`config.mk`:
```
export PLATFORM = asap7
export DESIGN_NAME = alu_issue_ctrl
export DESIGN_NICKNAME = d
export VERILOG_FILES = /design/src/rtl/alu_pkg.sv /design/src/rtl/alu_cmd_fifo.sv /design/src/rtl/alu_issue_ctrl.sv
export SDC_FILE = /design/constraint.sdc
export NUM_CORES = 1
export LEC_CHECK = 0
export BUFFER_PORTS_ARGS = -buffer_cell BUFx2_ASAP7_75t_R
export CAP_MARGIN = 20
export CORE_MARGIN = 1
export CORE_UTILIZATION = 31
export CORNER = WC
export DETAILED_ROUTE_END_ITERATION = 16
export HOLD_SLACK_MARGIN = 12.0
export PLACE_DENSITY = 0.52
export SYNTH_ARGS = -nofsm -noshare
export SYNTH_HDL_FRONTEND = slang
export SYNTH_SLANG_ARGS = --single-unit
```
`constraint.sdc`:
```
# times in ps, capacitances in fF
create_clock -name CLK -period 398 [get_ports CLK]
set_clock_uncertainty 15 [all_clocks]
set_input_delay 79.6 -clock CLK [delete_from_list [all_inputs] [get_ports CLK]]
set_output_delay 79.6 -clock CLK [all_outputs]
set_load 2 [all_outputs]
```
`src/rtl/alu_pkg.sv`:
```
// Shared types and opcode constants for the ALU issue/capture slice.
// Consumed by alu_cmd_fifo and alu_issue_ctrl.
package alu_pkg;

  localparam int DATA_W = 8;
  localparam int SEL_W  = 3;

  localparam logic [SEL_W-1:0] ALU_ADD = 3'b000;
  localparam logic [SEL_W-1:0] ALU_SUB = 3'b001;
  localparam logic [SEL_W-1:0] ALU_AND = 3'b010;
  localparam logic [SEL_W-1:0] ALU_OR  = 3'b011;
  localparam logic [SEL_W-1:0] ALU_NOT = 3'b100;

  typedef struct packed {
    logic [DATA_W-1:0] a;
    logic [DATA_W-1:0] b;
    logic [SEL_W-1:0]  sel;
  } cmd_t;

  function automatic logic is_illegal(
    input logic [SEL_W-1:0] sel
  );
    return sel > ALU_NOT;
  endfunction

endpackage

```
`src/rtl/alu_cmd_fifo.sv`:
```
// Power-of-two command FIFO; pointers wrap naturally.
// Full FIFO never bypasses, even on a same-cycle pop.
module alu_cmd_fifo
  import alu_pkg::*;
#(
  parameter int DEPTH = 4
) (
  input  logic                   CLK,
  input  logic                   RST_N,
  input  logic                   push_i,
  input  cmd_t                   din_i,
  input  logic                   pop_i,
  output cmd_t                   head_o,
  output logic [$clog2(DEPTH):0] count_o,
  output logic                   full_o,
  output logic                   empty_o
);

  localparam int PW = $clog2(DEPTH);
  localparam logic [PW:0] FULL_CNT = (PW+1)'(DEPTH);

  cmd_t          mem_q [DEPTH];
  logic [PW-1:0] wr_q;
  logic [PW-1:0] rd_q;
  logic [PW:0]   cnt_q;
  logic          push;
  logic          pop;

  assign full_o  = (cnt_q == FULL_CNT);
  assign empty_o = (cnt_q == '0);
  assign count_o = cnt_q;
  assign head_o  = mem_q[rd_q];
  assign push    = push_i && !full_o;
  assign pop     = pop_i && !empty_o;

  always_ff @(posedge CLK or negedge RST_N) begin
    if (!RST_N) begin
      wr_q  <= '0;
      rd_q  <= '0;
      cnt_q <= '0;
      for (int i = 0; i < DEPTH; i++) mem_q[i] <= '0;
    end else begin
      if (push) begin
        mem_q[wr_q] <= din_i;
        wr_q        <= wr_q + 1'b1;
      end
      if (pop) rd_q <= rd_q + 1'b1;
      unique case ({push, pop})
        2'b10:   cnt_q <= cnt_q + 1'b1;
        2'b01:   cnt_q <= cnt_q - 1'b1;
        default: cnt_q <= cnt_q;
      endcase
    end
  end

endmodule

```
`src/rtl/alu_issue_ctrl.sv`:
```
// Issue stage around the external ALU: command FIFO, output register FSM.
// ALU_ISSUE_STATS_EN adds the saturating OP_COUNT handshake counter.
module alu_issue_ctrl
  import alu_pkg::*;
#(
  parameter int DEPTH = 4
) (
  input  logic              CLK,
  input  logic              RST_N,
  input  logic              IN_VALID,
  output logic              IN_READY,
  input  logic [DATA_W-1:0] IN_A,
  input  logic [DATA_W-1:0] IN_B,
  input  logic [SEL_W-1:0]  IN_SEL,
  output logic [DATA_W-1:0] ALU_A,
  output logic [DATA_W-1:0] ALU_B,
  output logic [SEL_W-1:0]  ALU_SEL,
  input  logic [DATA_W-1:0] ALU_RESULT,
  output logic              OUT_VALID,
  input  logic              OUT_READY,
  output logic [DATA_W-1:0] OUT_RESULT,
  output logic [SEL_W-1:0]  OUT_SEL,
  output logic              OUT_ZERO,
  output logic              OUT_ILLEGAL
`ifdef ALU_ISSUE_STATS_EN
  ,
  output logic [15:0]       OP_COUNT
`endif
);

  localparam logic [0:0] S_EMPTY = 1'b0;
  localparam logic [0:0] S_FULL  = 1'b1;

  cmd_t                  head;
  cmd_t                  din;
  logic [$clog2(DEPTH):0] count;
  logic                  full;
  logic                  empty;
  logic                  capture;
  logic [0:0]            state_q, state_d;
  logic [DATA_W-1:0]     res_q;
  logic [SEL_W-1:0]      sel_q;
  logic                  zero_q;
  logic                  ill_q;

  assign din      = '{a: IN_A, b: IN_B, sel: IN_SEL};
  assign IN_READY = !full;
  assign capture  = (count != '0) && (state_q == S_EMPTY || OUT_READY);

  alu_cmd_fifo #(.DEPTH(DEPTH)) u_fifo (
    .CLK     (CLK),
    .RST_N   (RST_N),
    .push_i  (IN_VALID && IN_READY),
    .din_i   (din),
    .pop_i   (capture),
    .head_o  (head),
    .count_o (count),
    .full_o  (full),
    .empty_o (empty)
  );

  assign ALU_A   = empty ? '0 : head.a;
  assign ALU_B   = empty ? '0 : head.b;
  assign ALU_SEL = empty ? '0 : head.sel;

  always_comb begin
    state_d = state_q;
    unique case (1'b1)
      capture:                                 state_d = S_FULL;
      (state_q == S_FULL && OUT_READY && empty): state_d = S_EMPTY;
      default:                                 state_d = state_q;
    endcase
  end

  always_ff @(posedge CLK or negedge RST_N) begin
    if (!RST_N) begin
      state_q <= S_EMPTY;
      res_q   <= '0;
      sel_q   <= '0;
      zero_q  <= 1'b0;
      ill_q   <= 1'b0;
    end else begin
      state_q <= state_d;
      if (capture) begin
        res_q  <= ALU_RESULT;
        sel_q  <= ALU_SEL;
        zero_q <= (ALU_RESULT == '0);
        ill_q  <= is_illegal(ALU_SEL);
      end
    end
  end

  assign OUT_VALID   = (state_q == S_FULL);
  assign OUT_RESULT  = res_q;
  assign OUT_SEL     = sel_q;
  assign OUT_ZERO    = zero_q;
  assign OUT_ILLEGAL = ill_q;

`ifdef ALU_ISSUE_STATS_EN
  logic [15:0] op_cnt_q;

  always_ff @(posedge CLK or negedge RST_N) begin
    if (!RST_N) begin
      op_cnt_q <= '0;
    end else if (OUT_VALID && OUT_READY && op_cnt_q != 16'hFFFF) begin
      op_cnt_q <= op_cnt_q + 16'd1;
    end
  end

  assign OP_COUNT = op_cnt_q;
`endif

endmodule

```
==> flow_summary.yaml, run 1 <==
logic_synthesis:
  yosys.area.top_type: "DFFASRHQNx1"
  netlist_area_um2: 75.69
  synth_top_area_share_pct: 48.58
  syn_avg_cell_area_um2: 0.1386
  syn_inst: 546
  ys_ff_latch: 97
  synth_area_leaders: "DFFASRHQNx1 (49%), AND3x1 (8.0%), OA211x2 (6.5%)"
  yosysWarnings: 1
  ys_seq_area_share_pct: 48.58
  yosysUniqueCellTypes: 27
placed_design:
  hpwl_um: 1203
  pre_cts_ws_ps: -16.13
  port_buffers: 64
  routabilityCongestion: 0.5502
  place_inst: 819
finish:
  instances_no_fill: 898
  diodes: 0
  drive_above_1_share_pct: 39.92
  fillers: 1217
  nets: 810
  final_util_pct: 40.55
  area_growth_pct: 28.22
cts:
  cts_tree: "built"
  htreeDepth: 3
  clk_path_buf_depth: 2
  path_clk_slew_ps: 48
  clock_latency_ps: 99
  numCtsBuffers: 9
  cts_root_buf: "BUFx4"
  cts.sinks: 97
setup_path:
  cp.arrival_ps: 428
  start_kind: "flop"
  crit_fanout: 13
  startpoint: "u_fifo.rd_q[0]$_DFFE_PN0P_"
  critPathKind: "flop to primary output"
  end_kind: "primary output"
  cp.required_ps: 303
  r2r_start: "u_fifo.count_o[1]$_DFFE_PN0P_"
outcome:
  outcome: "finished with violations"
  failed_checks: "setup timing"
global_routing:
  use_m3_pct: 15.19
  grt.overflow.total: 0
  use_m4_pct: 1.227
  grt_usage_pct: 7.442
  grt_pass1_wl_um: 2850
  grt_pass1_vias: 5452
  grt-busiest-layer: "M2"
  grt_max_degree: 49
  m2_usage_pct: 17.44
timing:
  rsz0062_at_grt: "true"
  relSlewSlack_pct: 30.36
  fin_crit_sh_pct: 131.3
  whs_ps: 17.68
  tns_ps: -4001
  hold_viol: 0
  fmax_ghz: 1.914
  min_period_ps: 522.5
  setup_viol: 100
  setup_slack_ps: -124.5
  max_slew.worst_pin.slew_ps: 222.9
  maxSlewViolCount: 0
floorplan:
  core_region_area_um2: 239.3
  die_area_um2: 310.6
  initial_core_util_pct: 31.62
  fp.dieH_um: 17.63
  die_w_um: 17.63
  pin_count: 65
  row_count: 57
routing:
  wl_um: 1953
  via_count: 5935
  drcViolationCount: 0
  via_per_inst: 6.609
  drt_iter0_drc: 178
  antenna_left: 0
  firstDrtPassIters: 4
  avgRoutedWirePerCell_um: 2.175
pwr:
  p_comb_share_pct: 59.9
  power_frac_seq_pct: 30.9
  power_density_mw_per_mm2: 14480
  ir_drop_mv: 3.735
  clockPowerShare_pct: 9.2
  intPower_uw: 871.2
  power_leakage_uw: 0.9582
  swShare_pct: 37.93
  p_sw_uw: 532.9
min_path:
  hp-class: "input port to flop"
  hold_path.startpoint: "IN_B[6]"
flow_run:
  drv_cap: 0
routing by layer:
| layer | share of wire (%) | routed length [um] |
|---|---|---|
| M2 | 39 | 767 |
| M3 | 50 | 975 |
| M4 | 7.6 | 149 |
| M5 | 3.1 | 60 |
| M6 | 0 | 0 |
| M7 | 0 | 0 |
state kept, by name (all words and copies together), names as in the netlist:
signal and flops:
u_fifo.mem_q 76, OUT_RESULT 8, OUT_SEL 3, u_fifo.count_o 3, u_fifo.rd_q 2, u_fifo.wr_q 2
OUT_ILLEGAL 1, OUT_VALID 1, OUT_ZERO 1
critical path: stages, from the launching register on:
cell and delay (ps):
DFFASRHQNx1 104, BUFx6f 43, BUFx6f 39, NAND2x1 16
OA211x2 53, OA21x2 37, BUFx2 33
kinds of logic (layout without fill, tap and decap cells):
| logic type | Yosys count | in the layout | synth area share, % |
|---|---|---|---|
| flip-flops | 97 | 97 | 48.58 |
| buffers and inverters | 140 | 279 | 11.08 |
| AND/OR/NAND/NOR | 147 | 150 | 17.95 |
| AO/OA/AOI/OAI | 154 | 154 | 20.84 |
| other | 1 | 97 | 0.05779 |
| XOR/XNOR | 7 | 7 | 1.483 |
metrics by stage:
stage	power, uW	cell area [um2]
finish	1405	97.04
global placement	1196	88.14
detailed placement	1202	88.14
global route	1464	97.04
CTS	1371	94.19
floorplan	1039	80.09
cell type report:
cell class              count  area (um2)  share of cell area, %
clock buffers               9      0.9185                 0.9465
clock inverters             7      0.7582                 0.7812
well taps                 114       3.324                  3.425
tie cells                  97       4.243                  4.372
repair buffers            166       15.76                  16.24
flip-flops and latches     97       36.77                  37.89
multi-input cells         311       31.01                  31.96
inverters                  97       4.257                  4.387
layout by cell type, fill, tap and decap left out, drive strengths merged, types with 2 or more instances in the layout:
cell type | synthesis | final
DFFASRHQN | 97 | 97
OR2 | 2 | 2
OR3 | 4 | 4
NAND2 | 44 | 44
NOR2 | 2 | 2
AND2 | 2 | 5
TIEHI | 1 | 97
OA211 | 42 | 42
AND3 | 69 | 69
AO21 | 68 | 68
OR5 | 2 | 2
BUF | 43 | 175
XNOR2 | 7 | 7
OA21 | 42 | 42
INV | 97 | 104
OR4 | 21 | 21
power groups by stage:
stage	clock network (uW)	logic, uW	registers [uW]
2_1_floorplan	0	602	437
3_3_place_gp	0	752	444
3_5_place_dp	0	758	444
4_1_cts	131	805	434
5_1_grt	139	885	440
6_report	129	842	434
synthesized netlist by cell type:
cell         number
OR3x1             4
NAND2x2           4
AND2x4            1
AO22x2            1
OA211x2          42
OR4x1            21
TIEHIx1           1
AND2x2            1
NAND3x1           1
INVx2             1
BUFx3            14
OR5x1             2
AO21x1           42
BUFx12f           2
BUFx2            21
BUFx6f            5
OAI21x1           1
OA21x2           42
NOR2x1            2
AND3x1           69
XNOR2x2           7
INVx1            96
BUFx4f            1
NAND2x1          40
DFFASRHQNx1      97
OR2x2             2
AO21x2           26
path summary, 6_finish.rpt:
kind / to / slack (ps) / depth (start not counted)
worst min register to register: u_fifo.mem_q[55]$_DFFE_PN0P_ / 85 / 2
max in group asynchronous: u_fifo.mem_q[38]$_DFFE_PN0P_ / 188 / 5
worst max register to register: u_fifo.mem_q[46]$_DFFE_PN0P_ / -42 / 7
worst max-delay path: ALU_B[1] / -125 / 6
min in group asynchronous: u_fifo.mem_q[15]$_DFFE_PN0P_ / 33 / 4
worst min-delay path: u_fifo.mem_q[66]$_DFFE_PN0P_ / 18 / 3
timing repair:
item,4_1_cts,5_1_grt
hold buffers,27,4
setup buffers,12,6
pin swaps,17,52
endpoints found under the hold margin,76,8
gates resized for setup,26,37
endpoints found under the setup margin,54,97
cloned,4,11
No activity file was read; power rests on OpenSTA's default activity.
==> inputs of run 2 (changes only) <==
--- a/config.mk
+++ b/config.mk
@@ -15,4 +15,6 @@
 export PLACE_DENSITY = 0.52
 export SYNTH_ARGS = -nofsm -noshare
 export SYNTH_HDL_FRONTEND = slang
+export SYNTH_HIERARCHICAL = 1
+export SYNTH_MINIMUM_KEEP_SIZE = 0
 export SYNTH_SLANG_ARGS = --single-unit
==> run 2 against run 1 <==
Net effect: global-route usage down 0.65 points; combinational power increased by 27%; the flow still finishes with violations (setup timing); sequential share of layout area decreased by 2.6 points; largest cell class unchanged; clock-buffer cell count grew 2; largest power group unchanged; non-clock buffer count is 22 higher; setup slack got worse by 25 ps; power increased by 19%; clock power hardly changed; sequential power is 8.3% higher; final cell count increased by 1.2%; wire length is 6.1% lower.
==> flow_summary.yaml, run 2 <==
routing:
  wl_um: 1834
  via_count: 5693
  antenna_left: 0
  firstDrtPassIters: 3
  drcViolationCount: 0
  drt_iter0_drc: 157
  via_per_inst: 6.263
  avgRoutedWirePerCell_um: 2.018
floorplan:
  die_area_um2: 313.0
  fp.dieH_um: 17.69
  core_region_area_um2: 241.0
  die_w_um: 17.69
  initial_core_util_pct: 31.67
  row_count: 57
  pin_count: 65
placed_design:
  pre_cts_ws_ps: -44.04
  port_buffers: 64
  place_inst: 831
  routabilityCongestion: 0.5371
  hpwl_um: 1174
global_routing:
  grt_max_degree: 39
  grt_usage_pct: 6.795
  grt_pass1_wl_um: 2747
  grt_pass1_vias: 5256
  grt.overflow.total: 0
finish:
  area_growth_pct: 36.62
  instances_no_fill: 909
  nets: 821
  diodes: 0
  mostFrequentLayoutCell: "BUFx2"
  final_cell_mix: "BUFx2 (103), DFFASRHQNx1 (97), TIEHIx1 (97)"
  regMostFlops: "u_fifo/mem_q"
  drive_above_1_share_pct: 52.96
  largest_reg_flops: 76
logic_synthesis:
  yosysWarnings: 33
  ys_seq_area_share_pct: 48.18
  yosysUniqueCellTypes: 32
  netlist_area_um2: 76.33
  syn_avg_cell_area_um2: 0.1424
  async_flop_share_pct: 100.0
  ys_top_cells_by_count: "DFFASRHQNx1 (97), NAND2x1 (77), INVx1 (62), OA21x2 (59), AO21x2 (38)"
  syn_inst: 536
  yosys.area.top_type: "DFFASRHQNx1"
  ys_ff_latch: 97
  yosysMostFrequentCell: "DFFASRHQNx1"
  synth_area_leaders: "DFFASRHQNx1 (48%), NAND2x1 (8.8%), OA21x2 (7.9%)"
  synthFlopType: "DFFASRHQNx1"
  synth_top_area_share_pct: 48.18
pwr:
  power_density_mw_per_mm2: 16060
  ir_drop_mv: 4.826
  power_leakage_uw: 1.112
  power.total_uw: 1675
cts:
  htreeDepth: 3
  clk_path_buf_depth: 2
  cts_root_buf: "BUFx4"
  clock_latency_ps: 98
  path_clk_slew_ps: 45
  numCtsBuffers: 9
  cts_tree: "built"
  cts.sinks: 97
outcome:
  outcome: "finished with violations"
  failed_checks: "setup timing"
timing:
  fin_crit_sh_pct: 137.7
  setup_viol: 112
  maxSlewViolCount: 0
  fmax_ghz: 1.825
  max_slew.worst_pin.slew_ps: 230.8
  setup_slack_ps: -150.0
  whs_ps: 23.97
  relSlewSlack_pct: 27.88
  min_period_ps: 548.0
  tns_ps: -8003
  hold_viol: 0
  rsz0062_at_grt: "true"
setup_path:
  path_buf_inv: 3
  cp_cell_sequence: "BUFx6f, BUFx12f, NAND2x1, OA211x2, AO21x1, AND2x2, BUFx6f"
  path_delay_family: "buffers and inverters"
  crit_slowest_cell: "DFFASRHQNx1"
  cp.required_ps: 303
  critPathKind: "flop to primary output"
  max_stage_delay_ps: 107
  end_kind: "primary output"
  crit_top_cell: "BUFx6f"
  crit_fanout: 8
  start_kind: "flop"
  cp.arrival_ps: 453
min_path:
  hp-class: "input port to flop"
flow_run:
  drv_cap: 0
[run 2: cell type report]
| class | instances | area (um2) |
|---|---|---|
| Timing Repair Buffer | 188 | 19.76 |
| Inverter | 64 | 3.033 |
| Clock inverter | 5 | 0.4666 |
| Sequential cell | 97 | 36.77 |
| Clock buffer | 11 | 1.268 |
| Fill cell | 1214 | 136.7 |
| Tie cell | 97 | 4.243 |
| Tap cell | 114 | 3.324 |
| Multi-Input combinational cell | 333 | 35.41 |
[run 2: timing repair]
action                                 CTS  global route
endpoints found under the hold margin   99             0
cloned                                   3             9
resized for setup                       78            72
setup buffers                            5            16
hold buffers                            30             0
setup endpoints to repair              115           109
pin swaps                               11            25
[run 2: cell families after synthesis]
| group | synth area share (%) |
|---|---|
| AO/OA/AOI/OAI | 21.07 |
| XOR/XNOR | 1.051 |
| buffers and inverters | 9.456 |
| flip-flops | 48.18 |
| other | 0.1146 |
| AND/OR/NAND/NOR | 20.13 |
[run 2: layer usage]
| layer | vias to the layer above | routed length (um) | GRT usage, % |
|---|---|---|---|
| M7 | - | 0 | 0 |
| M6 | 0 | 0 | 0 |
| M5 | 0 | 45 | 1.806 |
| M4 | 40 | 112 | 1.575 |
| M3 | 270 | 899 | 13.40 |
| M2 | 3235 | 777 | 16.43 |
| M1 | 2148 | - | - |
[run 2: worst paths after layout]
| check | cells past startpoint | slack, ps | from | to |
|---|---|---|---|---|
| hold / removal | 3 | 24 | IN_A[6] | u_fifo/mem_q[17]$_DFFE_PN0P_ |
| setup / recovery | 7 | -150 | u_fifo/rd_q[0]$_DFFE_PN0P_ | ALU_B[5] |
| hold reg to reg | 2 | 89 | OUT_ZERO$_DFFE_PN0P_ | OUT_ZERO$_DFFE_PN0P_ |
| max in group asynchronous | 3 | 239 | RST_N | u_fifo/mem_q[19]$_DFFE_PN0P_ |
| min in group asynchronous | 3 | 25 | RST_N | u_fifo/rd_q[0]$_DFFE_PN0P_ |
| setup reg to reg | 10 | -82 | u_fifo/count_o[0]$_DFFE_PN0P_ | u_fifo/mem_q[62]$_DFFE_PN0P_ |
[run 2: tightest hold or removal path, stage by stage]
cell,delay (ps)
BUFx2,23
BUFx2,31
AO21x1,32
[run 2: power by group]
group          internal (uW)  switching, uW  total, uW
clock network           51.1           79.8        131
logic                    632            441       1070
registers                385           84.6        470
total                   1070            605       1670
[run 2: metrics by stage]
step	util, %	cell area, um2
CTS	41.39	99.74
global placement	38.28	92.25
finish	43.27	104.3
global route	43.27	104.3
floorplan	-	83.75
detailed placement	38.28	92.25
==> inputs of run 3 (changes only) <==
--- a/config.mk
+++ b/config.mk
@@ -8,11 +8,11 @@
 export BUFFER_PORTS_ARGS = -buffer_cell BUFx2_ASAP7_75t_R
 export CAP_MARGIN = 20
 export CORE_MARGIN = 1
-export CORE_UTILIZATION = 31
+export CORE_UTILIZATION = 40
 export CORNER = WC
 export DETAILED_ROUTE_END_ITERATION = 16
 export HOLD_SLACK_MARGIN = 12.0
-export PLACE_DENSITY = 0.52
+export PLACE_DENSITY = 0.63
 export SYNTH_ARGS = -nofsm -noshare
 export SYNTH_HDL_FRONTEND = slang
 export SYNTH_HIERARCHICAL = 1
==> run 3 against run 2 <==
Net effect: the flow still finishes with violations (setup timing); core utilization up 13 points; final cell count down 1.3%; cell area down 0.41%; non-clock buffer count up 2; worst hold slack worse by 6.1 ps; first-iteration DRC count down 11%; sequential cell count unchanged; via count up 0.47%; clock power up 3%; largest power group unchanged; highest routed layer unchanged.
==> flow_summary.yaml, run 3 (synthesized netlist as in run 2, its figures left out) <==
outcome:
  outcome: "finished with violations"
  failed_checks: "setup timing"
timing:
  fmax_ghz: 1.851
  hold_viol: 0
  rsz0062_at_grt: "true"
  min_period_ps: 540.3
  maxSlewViolCount: 0
  relSlewSlack_pct: 51.95
  fin_crit_sh_pct: 135.8
  setup_slack_ps: -142.3
  setup_viol: 107
  max_slew.worst_pin.slew_ps: 153.8
setup_path:
  crit_end: "ALU_B[4]"
  cp_cell_sequence: "BUFx6f, BUFx12f, BUFx12f, NAND2x1, OA211x2, AO21x1, AND2x2, BUFx6f"
  end_kind: "primary output"
  r2r_end: "u_fifo/mem_q[65]$_DFFE_PN0P_"
  cp.arrival_ps: 446
  max_stage_delay_ps: 93
  path_delay_family: "buffers and inverters"
  critPathKind: "flop to primary output"
  crit_slowest_cell: "DFFASRHQNx1"
  r2r.worst_path.cells: 10
  cp.required_ps: 303
  r2r_start: "u_fifo/count_o[1]$_DFFE_PN0P_"
  path_buf_inv: 4
  crit_fanout: 7
  path_depth: 8
  rrSetupSlack_ps: -87
  startpoint: "u_fifo/rd_q[0]$_DFFE_PN0P_"
  start_kind: "flop"
finish:
  instances_no_fill: 897
  nets: 823
  drive_above_1_share_pct: 51.94
  mostFrequentLayoutCell: "BUFx2"
  area_growth_pct: 36.07
  regMostFlops: "u_fifo/mem_q"
  diodes: 0
  design_area_um2: 103.9
  largest_reg_flops: 76
  final_util_pct: 55.87
  final_cell_mix: "BUFx2 (109), DFFASRHQNx1 (97), TIEHIx1 (97)"
pwr:
  power_density_mw_per_mm2: 16120
  power.total_uw: 1674
  ir_drop_mv: 4.599
  power_leakage_uw: 1.119
routing:
  via_per_inst: 6.377
  firstDrtPassIters: 4
  antenna_left: 0
  drcViolationCount: 0
  wl_um: 1736
  via_count: 5720
  avgRoutedWirePerCell_um: 1.935
  drt_iter0_drc: 140
cts:
  clk_path_buf_depth: 2
  htreeDepth: 3
  numCtsBuffers: 9
  cts_root_buf: "BUFx4"
  path_clk_slew_ps: 41
  cts_tree: "built"
  cts.sinks: 97
  clock_latency_ps: 96
floorplan:
  die_w_um: 15.81
  core_region_area_um2: 185.9
  initial_core_util_pct: 41.06
  fp.dieH_um: 15.81
  die_area_um2: 250.1
  pin_count: 65
  row_count: 50
min_path:
  hp-class: "input port to async pin"
global_routing:
  grt-busiest-layer: "M2"
  grt_usage_pct: 8.116
  m2_usage_pct: 19.22
  grt_pass1_vias: 5279
  use_m3_pct: 16.52
  use_m4_pct: 1.654
  grt_pass1_wl_um: 2599
  grt.overflow.total: 0
  grt_max_degree: 26
placed_design:
  port_buffers: 64
  place_inst: 813
  hpwl_um: 1114
  dpl_cell_area_um2: 91.64
  pre_cts_ws_ps: -51.64
  routabilityCongestion: 0.5443
flow_run:
  drv_cap: 0
-- run 3: worst register-to-register path, delay by kind of cell, from the launching register on --
| kind | cells | stage delay [ps] |
|---|---|---|
| compound gates | 2 | 71 |
| buf+inv | 4 | 150 |
| flops | 1 | 106 |
| simple gates | 4 | 139 |
-- run 3: metrics by stage --
stage          hold WS, ps  setup TNS [ps]
3_3_place_gp         84.96           -2588
2_1_floorplan        36.35           -3265
4_1_cts              12.36           -9431
3_5_place_dp         87.40           -3092
6_report             17.87           -8506
5_1_grt              12.87           -9656
-- run 3: power by group --
group | internal, uW | leakage (uW) | switching, uW
Clock | 59.9 | 0.0315 | 75.0
Sequential | 385 | 0.241 | 81.6
Combinational | 630 | 0.847 | 442
-- run 3: cell type report --
cell class	instances	area, um2
well taps	100	2.916
inverters	64	3.076
tie cells	97	4.243
multi-input cells	333	34.89
repair buffers	190	20.14
clock inverters	3	0.2479
clock buffers	13	1.575
flip-flops and latches	97	36.77
fillers	935	82.04
-- run 3: worst min path at each step --
stage / endpoint / start / slack (ps)
after global placement: OUT_ZERO$_DFFE_PN0P_ / OUT_ZERO$_DFFE_PN0P_ / 85
after global routing: u_fifo/wr_q[1]$_DFFE_PN0P_ / RST_N / 13
after CTS: OUT_RESULT[1]$_DFFE_PN0P_ / ALU_RESULT[1] / 12
after detailed placement: OUT_ZERO$_DFFE_PN0P_ / OUT_ZERO$_DFFE_PN0P_ / 87
after floorplan: OUT_ILLEGAL$_DFFE_PN0P_ / RST_N / 36
final: u_fifo/mem_q[65]$_DFFE_PN0P_ / RST_N / 18
-- run 3: what timing repair did --
action                     CTS  global route
hold endpoints to repair    93             5
resized for setup           82            64
setup endpoints to repair  116           116
hold buffers                26             5
gates cloned                 6            10
pin swaps                    7            15
setup buffers                9            15
-- run 3: layer usage --
metal	wire length, um	vias to the layer above
M1	-	2152
M2	683	3213
M3	870	315
M4	144	40
M5	38	0
M6	0	0
M7	0	-
